This design was run with modified .lib files in place of the original ASAP7 PDK's. Gate delays, capacitances and power were changed (see the excerpt below), so these are not the results of the original ASAP7. The PDK's .lef, .gds and wire RC files are unchanged.

`config.mk`:
```
export PLATFORM = asap7
export DESIGN_NAME = uart_rx
export DESIGN_NICKNAME = d
export VERILOG_FILES = /design/src/rtl/uart_pkg.sv /design/src/rtl/uart_rx_sync.sv /design/src/rtl/uart_rx.sv
export SDC_FILE = /design/constraint.sdc
export NUM_CORES = 1
export LEC_CHECK = 0
export ABC_AREA = 1
export BUFFER_PORTS_ARGS = -buffer_cell BUFx4_ASAP7_75t_R
export CAP_MARGIN = 20
export CORE_ASPECT_RATIO = 1.75
export CORE_MARGIN = 1
export CORE_UTILIZATION = 61
export CORNER = TC
export DETAILED_ROUTE_END_ITERATION = 16
export GPL_TIMING_DRIVEN = 0
export PLACE_DENSITY = 0.81
export SLEW_MARGIN = 30
export SYNTH_ARGS = -nofsm -noshare
export SYNTH_HDL_FRONTEND = slang
export SYNTH_SLANG_ARGS = --single-unit
export TC_NLDM_LIB_FILES = /design/modified/asap7sc7p5t_AO_RVT_TT_nldm_211120.lib /design/modified/asap7sc7p5t_INVBUF_RVT_TT_nldm_220122.lib /design/modified/asap7sc7p5t_OA_RVT_TT_nldm_211120.lib /design/modified/asap7sc7p5t_SIMPLE_RVT_TT_nldm_211120.lib /design/modified/asap7sc7p5t_SEQ_RVT_TT_nldm_220123.lib
```
`constraint.sdc`:
```
# times in ps, capacitances in fF
create_clock -name clk -period 490 [get_ports clk]
set_input_delay 24.5 -clock clk [delete_from_list [all_inputs] [get_ports clk]]
set_output_delay 24.5 -clock clk [all_outputs]
set_load 1 [all_outputs]
```
`src/rtl/uart_pkg.sv`:
```
// uart_pkg -- shared constants and types for the UART receive path.
//
// Holds the receiver state encoding, the default bit period and the frame
// geometry used by uart_rx and its sub-modules.
//   DEFAULT_CLK_PER_BIT : clk cycles per serial bit (87)
//   DATA_BITS           : data bits per frame (8, sent LSB first)
//   CNT_W / IDX_W       : widths of the bit-period counter and bit index
//   even_parity()       : parity bit value that makes the ones count even
package uart_pkg;

  localparam int DEFAULT_CLK_PER_BIT = 87;
  localparam int DATA_BITS           = 8;
  localparam int CNT_W               = 16;
  localparam int IDX_W               = 3;

  typedef enum logic [2:0] {
    RX_IDLE    = 3'd0,
    RX_START   = 3'd1,
    RX_DATA    = 3'd2,
    RX_PARITY  = 3'd3,
    RX_STOP    = 3'd4,
    RX_RECOVER = 3'd5
  } rx_state_e;

  function automatic logic even_parity(input logic [DATA_BITS-1:0] data);
    return ^data;
  endfunction

endpackage

```
`src/rtl/uart_rx_sync.sv`:
```
// uart_rx_sync -- two-flop synchronizer for the asynchronous rx line.
//
// Both flops reset to 1 so a line that is idle through reset never looks
// like a start bit when reset is released.
//   clk   : rising-edge clock
//   rst_n : asynchronous active-low reset
//   rx    : raw serial line (asynchronous to clk)
//   rxs   : rx retimed into the clk domain, two cycles of latency
module uart_rx_sync (
  input  logic clk,
  input  logic rst_n,
  input  logic rx,
  output logic rxs
);

  logic meta_q, meta_d;
  logic sync_q, sync_d;

  always_comb begin
    meta_d = rx;
    sync_d = meta_q;
  end

  always_ff @(posedge clk or negedge rst_n) begin
    if (!rst_n) begin
      meta_q <= 1'b1;
      sync_q <= 1'b1;
    end else begin
      meta_q <= meta_d;
      sync_q <= sync_d;
    end
  end

  assign rxs = sync_q;

endmodule

```
`src/rtl/uart_rx.sv`:
```
// uart_rx -- UART receiver, 8N1 by default, 8E1 when UART_RX_PARITY_EN is
// defined.
//
// The start bit is confirmed at its midpoint, after which every following
// bit is sampled one full bit period later, i.e. at the middle of each bit.
//   CLK_PER_BIT : clk cycles per serial bit (4..65535)
//   clk         : rising-edge clock
//   rst_n       : asynchronous active-low reset
//   rx          : serial line, idle high
//   data_out    : last byte received without error
//   data_valid  : one-cycle pulse, data_out has just been updated
//   frame_err   : one-cycle pulse, stop bit sampled low
//   parity_err  : one-cycle pulse, parity mismatch (constant 0 in 8N1 builds)
//   busy        : high whenever the receiver is not idle
//
// Build option: define UART_RX_PARITY_EN to expect an even parity bit
// between the data bits and the stop bit.
module uart_rx
  import uart_pkg::*;
#(
  parameter int CLK_PER_BIT = DEFAULT_CLK_PER_BIT
) (
  input  logic                 clk,
  input  logic                 rst_n,
  input  logic                 rx,
  output logic [DATA_BITS-1:0] data_out,
  output logic                 data_valid,
  output logic                 frame_err,
  output logic                 parity_err,
  output logic                 busy
);

  localparam logic [CNT_W-1:0] HALF_BIT = CNT_W'((CLK_PER_BIT - 1) / 2);
  localparam logic [CNT_W-1:0] BIT_LAST = CNT_W'(CLK_PER_BIT - 1);
  localparam logic [IDX_W-1:0] IDX_LAST = IDX_W'(DATA_BITS - 1);

  logic rxs;

  uart_rx_sync u_sync (
    .clk   (clk),
    .rst_n (rst_n),
    .rx    (rx),
    .rxs   (rxs)
  );

  rx_state_e            state_q, state_d;
  logic [CNT_W-1:0]     clk_cnt_q, clk_cnt_d;
  logic [IDX_W-1:0]     bit_idx_q, bit_idx_d;
  logic [DATA_BITS-1:0] shift_q, shift_d;
  logic [DATA_BITS-1:0] data_out_q, data_out_d;
  logic                 data_valid_q, data_valid_d;
  logic                 frame_err_q, frame_err_d;
`ifdef UART_RX_PARITY_EN
  logic                 par_bad_q, par_bad_d;
  logic                 parity_err_q, parity_err_d;
`endif

  logic bit_end;
  assign bit_end = (clk_cnt_q == BIT_LAST);

  always_comb begin
    state_d      = state_q;
    clk_cnt_d    = clk_cnt_q + CNT_W'(1);
    bit_idx_d    = bit_idx_q;
    shift_d      = shift_q;
    data_out_d   = data_out_q;
    data_valid_d = 1'b0;
    frame_err_d  = 1'b0;
`ifdef UART_RX_PARITY_EN
    par_bad_d    = par_bad_q;
    parity_err_d = 1'b0;
`endif

    case (state_q)
      RX_IDLE: begin
        clk_cnt_d = '0;
`ifdef UART_RX_PARITY_EN
        par_bad_d = 1'b0;
`endif
        if (!rxs) begin
          state_d = RX_START;
        end
      end

      // A line that is high again at mid start bit was only a glitch.
      RX_START: begin
        if (clk_cnt_q == HALF_BIT) begin
          clk_cnt_d = '0;
          if (rxs) begin
            state_d = RX_IDLE;
          end else begin
            state_d   = RX_DATA;
            bit_idx_d = '0;
          end
        end
      end

      RX_DATA: begin
        if (bit_end) begin
          clk_cnt_d          = '0;
          shift_d[bit_idx_q] = rxs;
          bit_idx_d          = bit_idx_q + IDX_W'(1);
          if (bit_idx_q == IDX_LAST) begin
`ifdef UART_RX_PARITY_EN
            state_d = RX_PARITY;
`else
            state_d = RX_STOP;
`endif
          end
        end
      end

`ifdef UART_RX_PARITY_EN
      // The mismatch is only remembered here; it is reported at the stop
      // bit so that a framing error can take precedence over it.
      RX_PARITY: begin
        if (bit_end) begin
          clk_cnt_d = '0;
          par_bad_d = (rxs != even_parity(shift_q));
          state_d   = RX_STOP;
        end
      end
`endif

      RX_STOP: begin
        if (bit_end) begin
          clk_cnt_d = '0;
          if (!rxs) begin
            frame_err_d = 1'b1;
            state_d     = RX_RECOVER;
`ifdef UART_RX_PARITY_EN
          end else if (par_bad_q) begin
            parity_err_d = 1'b1;
            state_d      = RX_IDLE;
`endif
          end else begin
            data_out_d   = shift_q;
            data_valid_d = 1'b1;
            state_d      = RX_IDLE;
          end
        end
      end

      // A break or stuck-low line must not be seen as a stream of frames.
      RX_RECOVER: begin
        clk_cnt_d = '0;
        if (rxs) begin
          state_d = RX_IDLE;
        end
      end

      default: begin
        clk_cnt_d = '0;
        state_d   = RX_IDLE;
      end
    endcase
  end

  always_ff @(posedge clk or negedge rst_n) begin
    if (!rst_n) begin
      state_q      <= RX_IDLE;
      clk_cnt_q    <= '0;
      bit_idx_q    <= '0;
      shift_q      <= '0;
      data_out_q   <= '0;
      data_valid_q <= 1'b0;
      frame_err_q  <= 1'b0;
`ifdef UART_RX_PARITY_EN
      par_bad_q    <= 1'b0;
      parity_err_q <= 1'b0;
`endif
    end else begin
      state_q      <= state_d;
      clk_cnt_q    <= clk_cnt_d;
      bit_idx_q    <= bit_idx_d;
      shift_q      <= shift_d;
      data_out_q   <= data_out_d;
      data_valid_q <= data_valid_d;
      frame_err_q  <= frame_err_d;
`ifdef UART_RX_PARITY_EN
      par_bad_q    <= par_bad_d;
      parity_err_q <= parity_err_d;
`endif
    end
  end

  assign data_out   = data_out_q;
  assign data_valid = data_valid_q;
  assign frame_err  = frame_err_q;
`ifdef UART_RX_PARITY_EN
  assign parity_err = parity_err_q;
`else
  assign parity_err = 1'b0;
`endif
  assign busy       = (state_q != RX_IDLE);

endmodule
```
`asap7_excerpts/config.mk`:
```
# Some lines of asap7/config.mk
# A value set with ?= is a default, which the design's own settings replace.
export DONT_USE_CELLS          = *x1p*_ASAP7* *xp*_ASAP7*
export DONT_USE_CELLS          += SDF* ICG*
export PLACE_DENSITY ?= 0.60
export MIN_ROUTING_LAYER       ?= M2
export MIN_CLK_ROUTING_LAYER   ?= M4
export MAX_ROUTING_LAYER       ?= M7
```
`asap7_excerpts/tech.lef`:
```
# Some lines of asap7/lef/asap7_tech_1x_201209.lef
LAYER M1
  TYPE ROUTING ;
  DIRECTION VERTICAL ;
  PITCH 0.036 ;
  WIDTH 0.018 ;
END M1
LAYER M2
  TYPE ROUTING ;
  DIRECTION HORIZONTAL ;
  WIDTH 0.018 ;
  PITCH 0.045 0.036 ;
END M2
LAYER M3
  TYPE ROUTING ;
  DIRECTION VERTICAL ;
  PITCH 0.036 ;
  WIDTH 0.018 ;
END M3
LAYER M4
  TYPE ROUTING ;
  DIRECTION HORIZONTAL ;
  PITCH 0.048 ;
  WIDTH 0.024 ;
END M4
LAYER M5
  TYPE ROUTING ;
  DIRECTION VERTICAL ;
  PITCH 0.048 ;
  WIDTH 0.024 ;
END M5
LAYER M6
  TYPE ROUTING ;
  DIRECTION HORIZONTAL ;
  PITCH 0.064 ;
  WIDTH 0.032 ;
END M6
LAYER M7
  TYPE ROUTING ;
  DIRECTION VERTICAL ;
  PITCH 0.064 ;
  WIDTH 0.032 ;
  TYPE ROUTING ;
  DIRECTION VERTICAL ;
END M7
# Some lines of asap7/lef/asap7sc7p5t_28_R_1x_220121a.lef
SITE asap7sc7p5t
  CLASS CORE ;
  SIZE 0.054 BY 0.270 ;
END asap7sc7p5t
```
`asap7_excerpts/setRC.tcl`:
```
# Some lines of asap7/setRC.tcl
# kohm/um and fF/um, for estimates until the routed wires are extracted.
set_layer_rc -layer M2 -resistance 4.62311E-02 -capacitance 1.84542E-01
set_layer_rc -layer M3 -resistance 3.63251E-02 -capacitance 1.53955E-01
set_layer_rc -layer M4 -resistance 2.03083E-02 -capacitance 1.89434E-01
set_layer_rc -layer M5 -resistance 1.93005E-02 -capacitance 1.71593E-01
set_layer_rc -layer M6 -resistance 1.18619E-02 -capacitance 1.76146E-01
set_layer_rc -layer M7 -resistance 1.25311E-02 -capacitance 1.47030E-01
set_wire_rc -signal -resistance 3.23151E-02 -capacitance 1.73323E-01
set_wire_rc -clock -resistance 5.13971E-02 -capacitance 1.44549E-01
```
`asap7_excerpts/modified/cells.lib`:
```
/* modified .lib (not the original values) */
/* Excerpt of the modified library that the flow read. It holds, for a selection of cell families,
   the type with the most total area after synthesis of the first run. It also covers part of the
   worst setup path after synthesis of the first run. Delay tables are given for some arcs of that
   path, cut to the rows and columns near its slews and loads. Of an arc's conditions, only those
   that set its delay on the path are kept. Further tables are examples, with their first few index
   points only. Units and nominal conditions, the same in each file, are given once. Other cells,
   attributes and tables are omitted. */
/* /design/modified/asap7sc7p5t_AO_RVT_TT_nldm_211120.lib (modified) */
library (asap7sc7p5t_AO_RVT_TT_nldm_211120) {
  delay_model : table_lookup;
  capacitive_load_unit (1,ff);
  leakage_power_unit : "1pW";
  time_unit : "1ps";
  voltage_unit : "1V";
  nom_voltage : 0.7;
  lu_table_template (delay_template_7x7_x1) {
    variable_1 : input_net_transition;
    variable_2 : total_output_net_capacitance;
  }
  cell (AO21x1_ASAP7_75t_R) {
    area : 0.08748;
    leakage_power () {
      value : 53.3865;
    }
    pin (Y) {
      direction : output;
      function : "(A1 * A2) + (B)";
      timing () {
        related_pin : "A1";
        timing_sense : positive_unate;
        timing_type : combinational;
        cell_rise (delay_template_7x7_x1) {
          index_1 ("5, 10, 20");
          index_2 ("0.72, 1.44");
          values ( \
            "29.7864, 35.6328", \
            "31.7657, 37.6091", \
            "35.4012, 41.2509" \
          );
        }
      }
    }
    pin (A1) {
      direction : input;
      capacitance : 0.67279;
    }
    pin (A2) {
      direction : input;
      capacitance : 0.689724;
    }
    pin (B) {
      direction : input;
      capacitance : 0.690592;
    }
  }
}
/* /design/modified/asap7sc7p5t_INVBUF_RVT_TT_nldm_220122.lib (modified) */
library (asap7sc7p5t_INVBUF_RVT_TT_nldm_211120) {
  lu_table_template (delay_template_7x7_x1) {
    variable_1 : input_net_transition;
    variable_2 : total_output_net_capacitance;
  }
  cell (BUFx12f_ASAP7_75t_R) {
    area : 0.26244;
    pin (Y) {
      direction : output;
      function : "A";
      timing () {
        related_pin : "A";
        timing_sense : positive_unate;
        timing_type : combinational;
        cell_rise (delay_template_7x7_x1) {
          index_1 ("10, 20, 40");
          index_2 ("5.76, 11.52, 23.04, 46.08");
          values ( \
            "31.5475, 36.3574, 44.7302, 60.2854", \
            "37.5608, 42.3477, 50.7265, 66.2357", \
            "46.6153, 51.5265, 60.0747, 75.6479" \
          );
        }
      }
    }
    pin (A) {
      direction : input;
      capacitance : 2.41317;
    }
  }
  cell (BUFx6f_ASAP7_75t_R) {
    area : 0.1458;
    leakage_power () {
      value : 175.987;
    }
    pin (Y) {
      direction : output;
      function : "A";
    }
    pin (A) {
      direction : input;
      capacitance : 1.23896;
    }
  }
  cell (INVx1_ASAP7_75t_R) {
    area : 0.04374;
    leakage_power () {
      value : 44.5082;
    }
    pin (Y) {
      direction : output;
      function : "!A";
    }
    pin (A) {
      direction : input;
      capacitance : 0.818305;
    }
  }
  cell (INVx3_ASAP7_75t_R) {
    area : 0.0729;
    pin (Y) {
      direction : output;
      function : "!A";
      timing () {
        related_pin : "A";
        timing_sense : negative_unate;
        timing_type : combinational;
        cell_fall (delay_template_7x7_x1) {
          index_1 ("5, 10, 20, 40");
          index_2 ("1.44, 2.88");
          values ( \
            "7.3865, 9.70989", \
            "9.45301, 12.2681", \
            "12.3275, 16.1521", \
            "16.0254, 21.3475" \
          );
        }
      }
    }
    pin (A) {
      direction : input;
      capacitance : 2.33226;
    }
  }
}
/* /design/modified/asap7sc7p5t_OA_RVT_TT_nldm_211120.lib (modified) */
library (asap7sc7p5t_OA_RVT_TT_nldm_211120) {
  lu_table_template (delay_template_7x7_x1) {
    variable_1 : input_net_transition;
    variable_2 : total_output_net_capacitance;
  }
  power_lut_template (power_template_7x7_x1) {
    variable_1 : input_transition_time;
    variable_2 : total_output_net_capacitance;
  }
  cell (OAI21x1_ASAP7_75t_R) {
    area : 0.11664;
    leakage_power () {
      value : 58.8357;
    }
    pin (Y) {
      direction : output;
      function : "(!A1 * !A2) + (!B)";
      timing () {
        related_pin : "B";
        timing_sense : negative_unate;
        timing_type : combinational;
        when : "(!A1 * A2)";
        cell_rise (delay_template_7x7_x1) {
          index_1 ("5, 10, 20");
          index_2 ("0.72, 1.44, 2.88");
          values ( \
            "7.94298, 9.96521, 13.983", \
            "10.2634, 12.4542, 16.3906", \
            "13.5815, 16.5733, 21.4492" \
          );
        }
      }
      internal_power () {
        related_pin : "B";
        when : "(!A1 * A2)";
        rise_power (power_template_7x7_x1) {
          index_1 ("5, 10");
          index_2 ("0.72, 1.44, 2.88");
          values ( \
            "0.261812, 0.264624, 0.269143", \
            "0.254186, 0.259279, 0.26113" \
          );
        }
      }
    }
    pin (A1) {
      direction : input;
      capacitance : 1.435;
    }
    pin (A2) {
      direction : input;
      capacitance : 1.22872;
    }
    pin (B) {
      direction : input;
      capacitance : 1.61339;
    }
  }
}
/* /design/modified/asap7sc7p5t_SIMPLE_RVT_TT_nldm_211120.lib (modified) */
library (asap7sc7p5t_SIMPLE_RVT_TT_nldm_211120) {
  lu_table_template (delay_template_7x7_x1) {
    variable_1 : input_net_transition;
    variable_2 : total_output_net_capacitance;
  }
  power_lut_template (power_template_7x7_x1) {
    variable_1 : input_transition_time;
    variable_2 : total_output_net_capacitance;
  }
  cell (AND2x2_ASAP7_75t_R) {
    area : 0.08748;
    leakage_power () {
      value : 116.833;
    }
    pin (Y) {
      direction : output;
      function : "(A * B)";
      internal_power () {
        related_pin : "B";
        rise_power (power_template_7x7_x1) {
          index_1 ("5, 10, 20");
          index_2 ("1.44, 2.88");
          values ( \
            "0.155836, 0.162891", \
            "0.152826, 0.159804", \
            "0.147404, 0.151454" \
          );
        }
      }
    }
    pin (A) {
      direction : input;
      capacitance : 0.700823;
    }
    pin (B) {
      direction : input;
      capacitance : 0.763167;
    }
  }
  cell (AND3x2_ASAP7_75t_R) {
    area : 0.10206;
    pin (Y) {
      direction : output;
      function : "(A * B * C)";
      timing () {
        related_pin : "A";
        timing_sense : positive_unate;
        timing_type : combinational;
        cell_rise (delay_template_7x7_x1) {
          index_1 ("10, 20");
          index_2 ("1.44, 2.88");
          values ( \
            "31.6093, 36.4701", \
            "34.7994, 39.5144" \
          );
        }
      }
    }
    pin (A) {
      direction : input;
      capacitance : 0.856164;
    }
    pin (B) {
      direction : input;
      capacitance : 0.798667;
    }
    pin (C) {
      direction : input;
      capacitance : 0.846965;
    }
  }
  cell (NAND2x1_ASAP7_75t_R) {
    area : 0.08748;
    leakage_power () {
      value : 46.5301;
    }
    pin (Y) {
      direction : output;
      function : "(!A) + (!B)";
      timing () {
        related_pin : "A";
        timing_sense : negative_unate;
        timing_type : combinational;
        cell_rise (delay_template_7x7_x1) {
          index_1 ("5, 10, 20");
          index_2 ("0.72, 1.44, 2.88");
          values ( \
            "17.5373, 22.5468, 32.3175", \
            "20.4363, 25.6103, 35.3484", \
            "26.6187, 31.6951, 41.5539" \
          );
        }
      }
    }
    pin (A) {
      direction : input;
      capacitance : 1.53478;
    }
    pin (B) {
      direction : input;
      capacitance : 1.53501;
    }
  }
  cell (NOR2x1_ASAP7_75t_R) {
    area : 0.08748;
    leakage_power () {
      value : 56.6233;
    }
    pin (Y) {
      direction : output;
      function : "(!A * !B)";
      timing () {
        related_pin : "A";
        timing_sense : negative_unate;
        timing_type : combinational;
        cell_rise (delay_template_7x7_x1) {
          index_1 ("5, 10, 20");
          index_2 ("0.72, 1.44");
          values ( \
            "13.0096, 16.9424", \
            "15.1173, 19.0811", \
            "18.4636, 22.8743" \
          );
        }
      }
    }
    pin (A) {
      direction : input;
      capacitance : 1.50204;
    }
    pin (B) {
      direction : input;
      capacitance : 1.52577;
    }
  }
  cell (TIEHIx1_ASAP7_75t_R) {
    area : 0.04374;
    leakage_power () {
      value : 0.73654;
    }
    pin (H) {
      direction : output;
      function : "1";
    }
  }
  cell (XOR2x2_ASAP7_75t_R) {
    area : 0.16038;
    leakage_power () {
      value : 131.612;
    }
    pin (Y) {
      direction : output;
      function : "(A * !B) + (!A * B)";
      timing () {
        related_pin : "A";
        timing_sense : positive_unate;
        timing_type : combinational;
        when : "!B";
        cell_rise (delay_template_7x7_x1) {
          index_1 ("5, 10");
          index_2 ("1.44, 2.88");
          values ( \
            "29.3406, 34.3166", \
            "30.8771, 35.8497" \
          );
        }
      }
    }
    pin (A) {
      direction : input;
      capacitance : 1.03134;
    }
    pin (B) {
      direction : input;
      capacitance : 1.08867;
    }
  }
}
/* /design/modified/asap7sc7p5t_SEQ_RVT_TT_nldm_220123.lib (modified) */
library (asap7sc7p5t_SEQ_RVT_TT_nldm_220123) {
  lu_table_template (delay_template_7x7) {
    variable_1 : input_net_transition;
    variable_2 : total_output_net_capacitance;
  }
  power_lut_template (passive_power_template_7x1) {
    variable_1 : input_transition_time;
  }
  cell (DFFASRHQNx1_ASAP7_75t_R) {
    area : 0.37908;
    leakage_power () {
      value : 173.133;
    }
    pin (QN) {
      direction : output;
      function : "IQN";
      timing () {
        related_pin : "CLK";
        timing_sense : non_unate;
        timing_type : rising_edge;
        cell_fall (delay_template_7x7) {
          index_1 ("5, 10");
          index_2 ("2.88, 5.76");
          values ( \
            "104.185, 125", \
            "106.865, 127.68" \
          );
        }
      }
    }
    pin (CLK) {
      direction : input;
      capacitance : 0.532334;
      internal_power () {
        when : "(!D * !RESETN * !SETN * !QN)";
        rise_power (passive_power_template_7x1) {
          index_1 ("5, 10, 20");
          values ( \
            "0.18691, 0.184876, 0.18146" \
          );
        }
      }
    }
    pin (D) {
      direction : input;
      capacitance : 0.645931;
    }
    pin (RESETN) {
      direction : input;
      capacitance : 0.850758;
    }
    pin (SETN) {
      direction : input;
      capacitance : 1.24137;
    }
    ff (IQN,IQNN) {
      clear : "!SETN";
      clocked_on : "CLK";
      next_state : "!D";
      preset : "!RESETN";
    }
  }
}
```
Results with the modified .lib:
==> Yosys cells after proc, flatten, opt, wreduce, memory -nomap -nowiden <==
Cells that the tools add are included.
{ "totals": {"ff_bits": 42} }
{ "op_classes": {"n_reduce_logical": 9, "eq_ne": 14, "n_lt_le_gt_ge": 2, "add_sub_neg": 2, "n_mux": 25} }
{ "op_table": {"columns": ["op", "count"], "rows": [
  ["2-to-1 mux 16 bit", 2],
  ["one-hot mux 16 bit (2 select lines)", 1],
  ["2-to-1 mux 3 bit", 10],
  ["adder 16 x 1 -> 16 bit, second input constant", 1],
  ["== test 16 x 6 -> 1 bit, second input constant", 1],
  ["== test 16 x 7 -> 1 bit, second input constant", 1],
  ["one-hot mux 3 bit (5 select lines)", 1],
  ["!= test 2 bit, second input constant", 6],
  ["== test 3 bit, second input constant", 3],
  ["bitwise mux 8 bit", 1],
  ["2-to-1 mux 1 bit", 7],
  ["one-hot mux 3 bit (2 select lines)", 1],
  ["AND reduction 6 bit", 1],
  ["< comparator 3 x 4 -> 1 bit, second input constant", 1],
  ["AND reduction 4 bit", 1],
  ["adder 3 x 1 -> 3 bit, second input constant", 1],
  ["demux 1 bit (select 3 bit)", 1],
  ["== test 3 x 1 -> 1 bit, second input constant", 1],
  ["== test 3 x 2 -> 1 bit, second input constant", 1],
  [">= comparator 3 x 1 -> 1 bit, second input constant", 1],
  ["logical NOT 3 bit", 1],
  ["AND reduction 3 bit", 1],
  ["nonzero test 3 bit", 1],
  ["2-to-1 mux 2 bit", 1],
  ["5 further kinds", 5]
]} }

==> Logic depth before layout (Yosys ltp) <==
Gate-level depths: netlist of the first run.
{ "logic_depth": {"depth_word": 5, "mapped_depth": 11, "mapped_depth_nobuf": 9} }

==> By module <==
A second synthesis of the first run with hierarchy kept.
{ "unflattened": {"cells_unflattened": 290, "hier_area_um2": 37.412} }
{ "by_module_without_submodules": {"columns": ["mod", "area_each_um2", "n_inst", "cells_each"], "rows": [
  ["uart_rx", 36.494, 1, 285],
  ["uart_rx_sync", 0.919, 1, 5]
]} }

==> Least setup slack after synthesis of the first run <==
Ideal clock, no wire load.
{ "synth_timing": {"kind": "flip-flop to flip-flop", "start": "reg clk_cnt_q[2]", "end": "reg data_out_q[6], in the netlist data_out[6]", "required_ps": 451.7, "setup_slack_ps": 30.0, "arrival_time_ps": 421.7, "path_stages_with_launch": 12, "setup_time_ps": 38.3, "path_cell_list": "DFFASRHQNx1 INVx3 AND2x2 AND2x4 AND2x4 AND2x4 AND3x2 BUFx12f BUFx12f AND2x4 INVx3 OAI21x1"} }
{ "synth_between": {"elab_chain_cells": 2} }
{ "synth_rtl": {"columns": ["element", "line_no", "source"], "rows": [
  ["from (decl)", "uart_rx.sv:47", "logic [CNT_W-1:0] clk_cnt_q, clk_cnt_d;"],
  ["from (signal assigned)", "uart_rx.sv:174", "clk_cnt_q <= clk_cnt_d;"],
  ["== test 16 x 7 -> 1 bit", "uart_rx.sv:59", "assign bit_end = (clk_cnt_q == BIT_LAST);"],
  ["AND reduction 3 bit (no line)", null, null],
  ["to (signal assigned)", "uart_rx.sv:177", "data_out_q <= data_out_d;"],
  ["to (decl)", "uart_rx.sv:50", "logic [DATA_BITS-1:0] data_out_q, data_out_d;"]
]} }
No other way between the ends.
A chain may end at the register's enable or synchronous reset.

==> Worst setup path after layout of the first run <==
{ "layout_timing": {"start": "reg clk_cnt_q[5]", "end": "reg data_out_q[6], in the netlist data_out[6]"} }
The elaborated chain is that of the path after synthesis.

==> Cells and area after synthesis of the first run, for the excerpt's cell types <==
{ "synth_cell_usage": {"columns": ["cell", "count", "total_area_um2"], "rows": [
  ["DFFASRHQNx1", 42, 15.921],
  ["AND2x2", 41, 3.587],
  ["OAI21x1", 27, 3.149],
  ["INVx1", 71, 3.106],
  ["NOR2x1", 16, 1.400],
  ["AND3x2", 9, 0.919],
  ["BUFx6f", 6, 0.875],
  ["AO21x1", 9, 0.787],
  ["BUFx12f", 3, 0.787],
  ["XOR2x2", 4, 0.642],
  ["NAND2x1", 7, 0.612],
  ["INVx3", 3, 0.219],
  ["TIEHIx1", 1, 0.044],
  ["other types (12)", 69, 6.998],
  ["total", 308, 39.045]
]} }

==> Slew, load and delay along the worst setup path after synthesis of the first run <==
Ideal clock, no wire load.
{ "synth_path_start": {"kind": "flip-flop to flip-flop", "launch_clock_arrival_ps": 0.0} }
{ "synth_arcs": {"columns": ["cell", "pins", "edge_in_out", "input_slew_ps", "output_load_fF", "arc_delay_ps", "t_out_ps"], "rows": [
  ["DFFASRHQNx1", "CLK to QN", "rise to fall", 0.0, 3.80, 108.1, 108.1],
  ["INVx3", "A to Y", "fall to rise", 68.2, 5.45, 41.5, 149.6],
  ["AND2x2", "B to Y", "rise to rise", 48.1, 1.43, 34.2, 183.8],
  ["AND2x4", "B to Y", "rise to rise", 14.5, 2.96, 24.3, 208.1],
  ["AND2x4", "B to Y", "rise to rise", 13.3, 3.14, 24.1, 232.2],
  ["AND2x4", "B to Y", "rise to rise", 13.7, 2.11, 22.8, 255.1],
  ["AND3x2", "A to Y", "rise to rise", 11.5, 2.41, 35.4, 290.5],
  ["BUFx12f", "A to Y", "rise to rise", 21.8, 7.75, 40.1, 330.5],
  ["BUFx12f", "A to Y", "rise to rise", 20.9, 11.90, 43.0, 373.5],
  ["AND2x4", "B to Y", "rise to rise", 26.9, 2.33, 27.3, 400.8],
  ["INVx3", "A to Y", "rise to fall", 12.7, 1.61, 10.6, 411.5],
  ["OAI21x1", "B to Y", "fall to rise", 10.5, 0.65, 10.2, 421.7]
]} }
{ "synth_capture": {"arrival_time_ps": 421.7, "required_ps": 451.7, "setup_slack_ps": 30.0} }

Results with the modified .lib:
==> results.json, run 1 <==
{
  "core_um2": 61.50,
  "ys_ff_latch": 42,
  "num_rows": 38,
  "fin_ws_ps": 10.91,
  "cp-start-kind": "flop",
  "m2_usage_pct": 12.62,
  "grt_use_m3_pct": 20.69,
  "place_area_um2": 44.38,
  "drive_gt1_share_pct": 33.33,
  "fmax_ghz": 2.087,
  "root_buffer": "BUFx2",
  "crit_chain": "BUFx6f > AND2x2 > AND2x4 > AND2x4 > AND2x4 > AND3x2 > BUFx12f > BUFx12f > AND2x4 > INVx3 > OAI21x1",
  "fin_nets": 395,
  "netlist.area_leader.share_pct": 40.78,
  "status": "finished, final reports clean",
  "ant_nets": 0,
  "totalWireLength_um": 621,
  "drtIter0Drc": 24,
  "maxSlewViolCount": 0,
  "first_pass_iters": 4,
  "min_period_ps": 479.1,
  "fp.dieH_um": 12.58,
  "syn_to_final_growth_pct": 21.58,
  "synth.top_cells.by_area": "DFFASRHQNx1 (41%), AND2x2 (9.2%), OAI21x1 (8.1%)",
  "sequentialPowerShare_pct": 19.2,
  "crit_required_ps": 575,
  "netlist_area_um2": 39.05,
  "synth_ff_type": "DFFASRHQNx1",
  "drc": 0,
  "io_buffers": 13,
  "critPathKind": "flop to flop",
  "peakVddDrop_mv": 1.958,
  "ys_types": 25,
  "cts_buffers": 5,
  "r2r-end": "data_out[6]",
  "hpwl_um": 469.3,
  "start_util_pct": 63.49,
  "grt_max_degree": 41,
  "cts_sinks": 42,
  "yosysMostFrequentCell": "INVx1",
  "yosysWarnings": 1,
  "grt_pass1_vias": 2479,
  "avgViaCountPerCell": 5.488,
  "num_antenna_cells": 0,
  "cp-end-kind": "flop",
  "gr-max-usage-layer": "M3",
  "finalHoldViolations": 0,
  "dieArea_um2": 101.2,
  "cap_violations": 0,
  "switchingPower_uw": 125.7,
  "synth_top_area_cell": "DFFASRHQNx1",
  "htree_levels": 2,
  "hold_class": "input pin to flop",
  "fin_skew_ps": 12.73,
  "setup_violations": 0,
  "post-place-ws_ps": 3.489,
  "power_density_nw_per_um2": 5901,
  "relSlewSlack_pct": 63.64,
  "ios": 15,
  "setup-tns-final_ps": 0,
  "intPower_uw": 154.4,
  "num_vias": 2574,
  "r2r-start": "clk_cnt_q[5]",
  "avgRoutedWirePerCell_um": 1.324,
  "critPathLaunch": "clk_cnt_q[5]",
  "arrival_ps": 564,
  "r2r_slack_ps": 11,
  "cp-endpoint": "data_out[6]",
  "synthCells": 308,
  "tightestPinTransition_ps": 116.3,
  "clock_path_buffers": 2,
  "clk_latency_ps": 117,
  "leakage_nw": 26.72,
  "total_power_uw": 280.1,
  "crit_family": "simple AND/OR/NAND/NOR gates",
  "cts_tree": "done",
  "crit_path_frequent_cell": "AND2x4",
  "cpPeakStageDelay_ps": 117,
  "yosys-top-cells-count": "INVx1 (71), DFFASRHQNx1 (42), AND2x2 (41), AND3x1 (33), OAI21x1 (27)",
  "r2r_cells": 11,
  "async_reset_ff_share_pct": 100.0,
  "final_area_um2": 47.47,
  "grtUsagem4_pct": 1.969,
  "cpMaxStageDelayCell": "DFFASRHQNx1",
  "avgSynthCellArea_um2": 0.1268,
  "clockPowerShare_pct": 28.2,
  "crit_buf_inv": 4,
  "clk_pin_slew_worst_paths_ps": 83,
  "finalCritPeriodShare_pct": 97.77,
  "grt_pass1_wl_um": 1049,
  "place.gp.congestion": 0.5357,
  "worst-path-max-fanout": 10,
  "die_w_um": 8.047,
  "grt_usage_pct": 7.924,
  "pwr-share-comb_pct": 52.6,
  "grt.overflow.total": 0,
  "swShare_pct": 44.89,
  "synth-seq-area-share_pct": 40.78,
  "path_depth": 11
}
## sequential cells by signal, indices dropped and copies added, names as in the netlist
register and count:
state_q 3, frame_err 1, u_sync.rxs 1, data_valid 1
data_out 8, clk_cnt_q 16, bit_idx_q 3, shift_q 8
u_sync.meta_q 1
## final cells by class
cell class | instances | area [um^2]
clock inverter | 1 | 0.07290
sequential | 42 | 15.92
multi-input combinational | 174 | 17.53
clock buffer | 7 | 0.8748
tie | 43 | 1.881
fill | 325 | 14.03
inverter | 76 | 3.441
buffer | 14 | 2.100
timing repair buffer | 36 | 3.441
tap | 76 | 2.216
## per-stage QoR
stage                     hold slack, ps  std cells  utilization [%]
after floorplan                   -16.83        349                -
after global placement             52.38        438            72.17
after detailed placement           52.50        438            72.17
after CTS                          11.18        462            76.15
after global routing               5.741        469            77.19
final                              13.78        469            77.19
## worst register-to-register path: cells and delay by family (launching register included)
kind | cells | stage delay [ps]
DFF | 1 | 117
AOI/OAI and AO/OA | 1 | 11
and+or+nand+nor | 6 | 172
buffers and inverters | 4 | 150
## logic make-up after synthesis
logic type	after synthesis	share of synthesized area, %
and+or+nand+nor	125	30.17
other	2	0.2240
AOI/OAI and AO/OA	43	12.25
DFF	42	40.78
xor gates and xnor gates	6	2.465
buffers and inverters	90	14.12
## power by group through the flow
stage,sequential [mW],clock [mW],combinational (mW)
after floorplan,0.0559,0,0.104
after global routing,0.0543,0.0823,0.153
after CTS,0.0537,0.0798,0.146
after detailed placement,0.0565,0,0.120
final,0.0537,0.0789,0.147
after global placement,0.0565,0,0.119
## routing by layer
layer,vias up,routed length [um]
M1,1061,-
M3,96,396
M5,0,12
M4,15,32
M2,1402,179
M6,0,0
M7,-,0
## worst min path at each step
stage          start             to  slack [ps]  cells after the start
2_1_floorplan  rst_n  u_sync.meta_q         -17                      0
3_3_place_gp      rx  u_sync.meta_q          52                      1
3_5_place_dp      rx  u_sync.meta_q          53                      1
4_1_cts           rx  u_sync.meta_q          11                      4
5_1_grt           rx  u_sync.meta_q           6                      4
6_report          rx  u_sync.meta_q          14                      4
## cells in the final DEF, fill, tap and decap left out, drive strengths merged, types with 9 or more instances in the layout
cell type | synthesis | final
INV | 76 | 77
OAI21 | 27 | 27
NOR2 | 18 | 18
AND2 | 49 | 49
DFFASRHQN | 42 | 42
AND3 | 42 | 42
AO21 | 9 | 9
BUF | 14 | 57
TIEHI | 1 | 42
AND4 | 9 | 9
## repair_timing
item                                    in CTS  in global routing
setup buffers                                7                  7
cloned                                       1                  0
hold buffers                                 8                  0
endpoints found under the hold margin       43                  0
pin swaps                                    1                  0
endpoints found under the setup margin      11                  3
Note: power is estimated with default switching activity, not from simulation.
==> inputs of run 2 (changes only) <==
--- a/config.mk
+++ b/config.mk
@@ -10,11 +10,10 @@
 export CAP_MARGIN = 20
 export CORE_ASPECT_RATIO = 1.75
 export CORE_MARGIN = 1
-export CORE_UTILIZATION = 61
+export CORE_UTILIZATION = 23
 export CORNER = TC
 export DETAILED_ROUTE_END_ITERATION = 16
 export GPL_TIMING_DRIVEN = 0
-export PLACE_DENSITY = 0.81
 export SLEW_MARGIN = 30
 export SYNTH_ARGS = -nofsm -noshare
 export SYNTH_HDL_FRONTEND = slang
==> constraint.sdc (replaced) <==
# times in ps, capacitances in fF
create_clock -name clk -period 580 [get_ports clk]
set_input_delay 29 -clock clk [delete_from_list [all_inputs] [get_ports clk]]
set_output_delay 29 -clock clk [all_outputs]
set_load 1 [all_outputs]
Results with the modified .lib:
==> run 2 against run 1 <==
Effect of this change:
- non-clock buffer count down 15
- register-to-register slack improved by 71 ps
- wire length down 1.6%
- utilization decreased by 49 points
- critical path type unchanged
- largest cell class unchanged
- highest routed layer unchanged
==> results.json, run 2 (same netlist as run 1, synthesis figures left out) <==
{
  "setup-tns-final_ps": 0,
  "core_um2": 166.3,
  "cp-end-kind": "flop",
  "cts_buffers": 5,
  "wl_m4_um": 39,
  "ios": 15,
  "place.gp.congestion": 0.5311,
  "totalWireLength_um": 611,
  "grt_pass1_wl_um": 1046,
  "wl_m2_um": 198,
  "m3WireLength_um": 363,
  "num_rows": 63,
  "place_inst": 488,
  "cts_tree": "done",
  "drtIter0Drc": 31,
  "first_pass_iters": 2,
  "cts_sinks": 42,
  "finalCritPeriodShare_pct": 85.93,
  "peakVddDrop_mv": 1.430,
  "grt_max_degree": 41,
  "maxSlewViolCount": 0,
  "cts_setup_buffers": 0,
  "power_density_nw_per_um2": 4292,
  "clock_path_buffers": 2,
  "num_vias": 2441,
  "die_w_um": 11.85,
  "cap_violations": 0,
  "fin_skew_ps": 7.852,
  "crit_path_frequent_cell": "AND2x2",
  "avgViaCountPerCell": 4.843,
  "drc": 0,
  "holdBufCountCts": 8,
  "status": "finished, final reports clean",
  "critPathKind": "flop to flop",
  "start_util_pct": 23.48,
  "regMostFlops": "clk_cnt_q",
  "hold_class": "input pin to flop",
  "setup_violations": 0,
  "crit_required_ps": 673,
  "crit_chain": "INVx1 > AND2x2 > AND2x2 > AND2x4 > AND2x2 > OAI22x1 > BUFx6f > AND3x2",
  "rsz0062_at_grt": "false",
  "final_common_cell": "INVx1",
  "drive_gt1_share_pct": 30.69,
  "largest_reg_flops": 16,
  "min_period_ps": 498.4,
  "leakage_nw": 25.35,
  "grt_usage_pct": 3.518,
  "num_antenna_cells": 0,
  "fp.dieH_um": 19.24,
  "ant_nets": 0,
  "tightestPinTransition_ps": 119.4,
  "hpwl_um": 470,
  "clk_latency_ps": 115,
  "final_util_pct": 28.42,
  "syn_to_final_growth_pct": 21.02,
  "instances_no_fill": 504,
  "htree_levels": 2,
  "mostFrequentLayoutCells": "INVx1 (71), DFFASRHQNx1 (42), TIEHIx1 (42)",
  "clk_pin_slew_worst_paths_ps": 50,
  "root_buffer": "BUFx4",
  "total_power_uw": 202.8,
  "arrival_ps": 591,
  "dieArea_um2": 227.9,
  "worst-path-max-fanout": 10,
  "relSlewSlack_pct": 62.70,
  "finalHoldViolations": 0,
  "avgRoutedWirePerCell_um": 1.212,
  "cpMaxStageDelayCell": "DFFASRHQNx1",
  "fmax_ghz": 2.006,
  "fin_nets": 380,
  "cpPeakStageDelay_ps": 125,
  "cp-start-kind": "flop",
  "grt.overflow.total": 0,
  "grt_pass1_vias": 2358,
  "io_buffers": 13
}
==> run 2: cell types whose count changed in the layout (fill, tap and decap cells not counted), sizes merged <==
cell  previous run  this run
BUF             57        41
INV             77        78
==> run 2: report_power, final <==
group	leakage (nW)	switching [mW]	internal, mW
combinational	21.3	0.0636	0.0385
sequential	3.65	0.00606	0.0401
clock	0.420	0.0320	0.0225
==> run 2: worst paths after layout <==
kind / start / to / slack (ps) / cells past startpoint
worst max-delay path: clk_cnt_q[3] / clk_cnt_q[11] / 82 / 8
worst min-delay path: rx / u_sync.meta_q / 28 / 4
worst max register to register: clk_cnt_q[3] / clk_cnt_q[11] / 82 / 8
worst min register to register: u_sync.meta_q / u_sync.rxs / 77 / 1
max in group asynchronous: rst_n / shift_q[7] / 470 / 5
min in group asynchronous: rst_n / u_sync.meta_q / 42 / 5
==> run 2: stage by stage <==
step                setup WS, ps  area (um^2)  hold WS [ps]
CTS                        80.28        47.25         24.49
global placement           92.88        45.84         57.21
floorplan                  120.0        40.84        -12.33
detailed placement         91.28        45.84         57.03
global route               65.91        47.25         21.50
finish                     81.59        47.25         27.94
==> run 2: cell type report <==
type                            instances  area [um^2]
Clock inverter                          2       0.1458
Clock buffer                            6       0.5832
Buffer                                 14        2.070
Timing Repair Buffer                   21        2.012
Sequential cell                        42        15.92
Tie cell                               43        1.881
Multi-Input combinational cell        174        17.53
Tap cell                              126        3.674
Fill cell                             761        119.0
Inverter                               76        3.441
==> run 2: routing by layer <==
layer | vias up | share of wire [%] | global-route usage [%]
M1 | 1031 | - | -
M2 | 1334 | 32 | 6.398
M3 | 67 | 59 | 8.340
M4 | 9 | 6.4 | 1.164
M5 | 0 | 1.6 | 0.9495
M6 | 0 | 0 | 0
M7 | - | 0 | 0
==> run 2: critical path: cells and delay by family, from the launching register on <==
family                 cells  cell delay (ps)
AOI/OAI and AO/OA          1               51
DFF                        1              125
and+or+nand+nor            5              159
buffers and inverters      2              139
==> inputs of run 3 (changes only) <==
--- a/config.mk
+++ b/config.mk
@@ -6,13 +6,12 @@
 export NUM_CORES = 1
 export LEC_CHECK = 0
 export ABC_AREA = 1
-export BUFFER_PORTS_ARGS = -buffer_cell BUFx4_ASAP7_75t_R
-export CAP_MARGIN = 20
 export CORE_ASPECT_RATIO = 1.75
 export CORE_MARGIN = 1
 export CORE_UTILIZATION = 23
 export CORNER = TC
 export DETAILED_ROUTE_END_ITERATION = 16
+export DONT_BUFFER_PORTS = 1
 export GPL_TIMING_DRIVEN = 0
 export SLEW_MARGIN = 30
 export SYNTH_ARGS = -nofsm -noshare
Results with the modified .lib:
==> run 3 against run 2 <==
Effect of this change:
- flip-flop and latch count is the same
- design area shrank 2.5%
- first-iteration DRC count grew 16%
- sequential share of layout area grew 0.86 points
- non-clock buffer count shrank 13
- critical path type unchanged
==> results.json, run 3 (same netlist as run 1, synthesis figures left out) <==
{
  "status": "finished, final reports clean",
  "largest_reg_flops": 16,
  "final_common_cell": "INVx1",
  "root_buffer": "BUFx4",
  "peakVddDrop_mv": 1.312,
  "intPower_uw": 100.8,
  "htree_levels": 2,
  "relSlewSlack_pct": 61.97,
  "clockPowerShare_pct": 28.0,
  "critPathLaunch": "clk_cnt_q[3]",
  "crit_required_ps": 673,
  "num_antenna_cells": 0,
  "tightestPinTransition_ps": 121.7,
  "hold_ws_ps": 12.12,
  "cap_violations": 0,
  "clk_pin_slew_worst_paths_ps": 51,
  "cp-end-kind": "flop",
  "worst-path-max-fanout": 10,
  "rsz0062_at_grt": "false",
  "setup_violations": 0,
  "fp.dieH_um": 19.24,
  "setup-tns-final_ps": 0,
  "drive_gt1_share_pct": 28.22,
  "crit_path_frequent_cell": "AND2x2",
  "place.gp.congestion": 0.5186,
  "avgViaCountPerCell": 4.998,
  "r2r-end": "clk_cnt_q[8]",
  "syn_to_final_growth_pct": 18.00,
  "r2r_cells": 8,
  "critPathKind": "flop to flop",
  "crit_buf_inv": 2,
  "fin_skew_ps": 7.514,
  "final_util_pct": 27.71,
  "cts_tree": "done",
  "cp-start-kind": "flop",
  "hold_class": "input pin to flop",
  "grt_pass1_wl_um": 1068,
  "cpMaxStageDelayCell": "DFFASRHQNx1",
  "power_density_nw_per_um2": 4424,
  "switchingPower_uw": 103.0,
  "io_buffers": 0,
  "m3WireLength_um": 368,
  "leakage_nw": 24.29,
  "avgRoutedWirePerCell_um": 1.257,
  "clock_path_buffers": 2,
  "num_vias": 2454,
  "grt.overflow.total": 0,
  "swShare_pct": 50.52,
  "pwr-share-comb_pct": 49.3,
  "fin_ws_ps": 79.80,
  "ant_nets": 0,
  "r2r_slack_ps": 80,
  "fin_nets": 367,
  "arrival_ps": 593,
  "min_period_ps": 500.2,
  "final_area_um2": 46.07,
  "clk_latency_ps": 116,
  "fmax_ghz": 1.999,
  "hpwl_um": 477.2,
  "wl_m2_um": 203,
  "post-place-ws_ps": 88.25,
  "crit_family": "simple AND/OR/NAND/NOR gates",
  "grt_usage_pct": 3.587,
  "start_util_pct": 23.48,
  "path_depth": 8,
  "finalCritPeriodShare_pct": 86.24,
  "r2r-start": "clk_cnt_q[3]",
  "cts_buffers": 5,
  "totalWireLength_um": 617,
  "cp-endpoint": "clk_cnt_q[8]",
  "grt_pass1_vias": 2426,
  "finalHoldViolations": 0,
  "cts_sinks": 42,
  "grt_max_degree": 43,
  "hold_start": "rx",
  "cpPeakStageDelay_ps": 124,
  "first_pass_iters": 4,
  "drtIter0Drc": 36,
  "regMostFlops": "clk_cnt_q",
  "mostFrequentLayoutCells": "INVx1 (71), DFFASRHQNx1 (42), TIEHIx1 (42)",
  "crit_chain": "INVx1 > AND2x2 > AND2x2 > AND2x4 > AND2x2 > OAI22x1 > BUFx6f > AND3x2",
  "sequentialPowerShare_pct": 22.8,
  "num_rows": 63,
  "die_w_um": 11.85,
  "ios": 15,
  "wl_m4_um": 35,
  "core_um2": 166.3,
  "drc": 0,
  "dieArea_um2": 227.9,
  "place_area_um2": 44.51,
  "maxSlewViolCount": 0
}
==> run 3: cell count changes in the layout (fill, tap and decap cells not counted) <==
cell / before / now
INVx2: 3 / 2
BUFx4: 18 / 5
INVx4: 1 / 0
BUFx2: 12 / 10
BUFx8: 1 / 2
BUFx4f: 1 / 2
INVx3: 3 / 5
==> run 3: per-stage QoR <==
stage               cells  total power [mW]
floorplan             349            0.1352
global placement      475            0.1445
detailed placement    475            0.1453
CTS                   490            0.2064
global route          491            0.2128
finish                491            0.2038
==> run 3: final cells by class <==
| class | instances | area (um^2) |
|---|---|---|
| Tap cell | 126 | 3.674 |
| Fill cell | 765 | 120.2 |
| Clock inverter | 2 | 0.1458 |
| Clock buffer | 6 | 0.6269 |
| Tie cell | 43 | 1.881 |
| Multi-Input combinational cell | 174 | 17.53 |
| Inverter | 76 | 3.441 |
| Buffer | 14 | 2.070 |
| Timing Repair Buffer | 8 | 0.7873 |
| Sequential cell | 42 | 15.92 |
==> run 3: routing by layer <==
| layer | share of wire, % | track usage (%) | up-vias |
|---|---|---|---|
| M7 | 0 | 0 | - |
| M6 | 0 | 0 | 0 |
| M5 | 1.5 | 0.9674 | 0 |
| M4 | 5.7 | 1.164 | 10 |
| M3 | 60 | 8.670 | 67 |
| M2 | 33 | 6.346 | 1372 |
| M1 | - | - | 1005 |
==> run 3: power by group through the flow <==
| stage | sequential [mW] | clock (mW) | combinational (mW) |
|---|---|---|---|
| 4_1_cts | 0.0464 | 0.0585 | 0.101 |
| 3_5_place_dp | 0.0479 | 0 | 0.0974 |
| 2_1_floorplan | 0.0472 | 0 | 0.0880 |
| 3_3_place_gp | 0.0477 | 0 | 0.0968 |
| 5_1_grt | 0.0466 | 0.0608 | 0.105 |
| 6_report | 0.0464 | 0.0570 | 0.100 |
==> run 3: worst min-delay path by stage <==
stage / end / slack, ps / cells past startpoint
2_1_floorplan: u_sync.meta_q / -12 / 0
3_3_place_gp: data_out[3] / -3 / 0
3_5_place_dp: shift_q[3] / -3 / 0
4_1_cts: clk_cnt_q[3] / 0.07 / 3
5_1_grt: u_sync.meta_q / 9 / 4
6_report: u_sync.meta_q / 12 / 4
==> run 3: worst reg2reg max path: stages (launching register included) <==
cell	delay (ps)
DFFASRHQNx1	124
INVx1	66
AND2x2	45
AND2x2	28
AND2x4	25
AND2x2	23
OAI22x1	52
BUFx6f	75
AND3x2	41
==> run 3: what timing repair did <==
| item | CTS | global route |
|---|---|---|
| setup buffers | 0 | 0 |
| hold buffers | 7 | 1 |
| endpoints found under the hold margin | 43 | 7 |
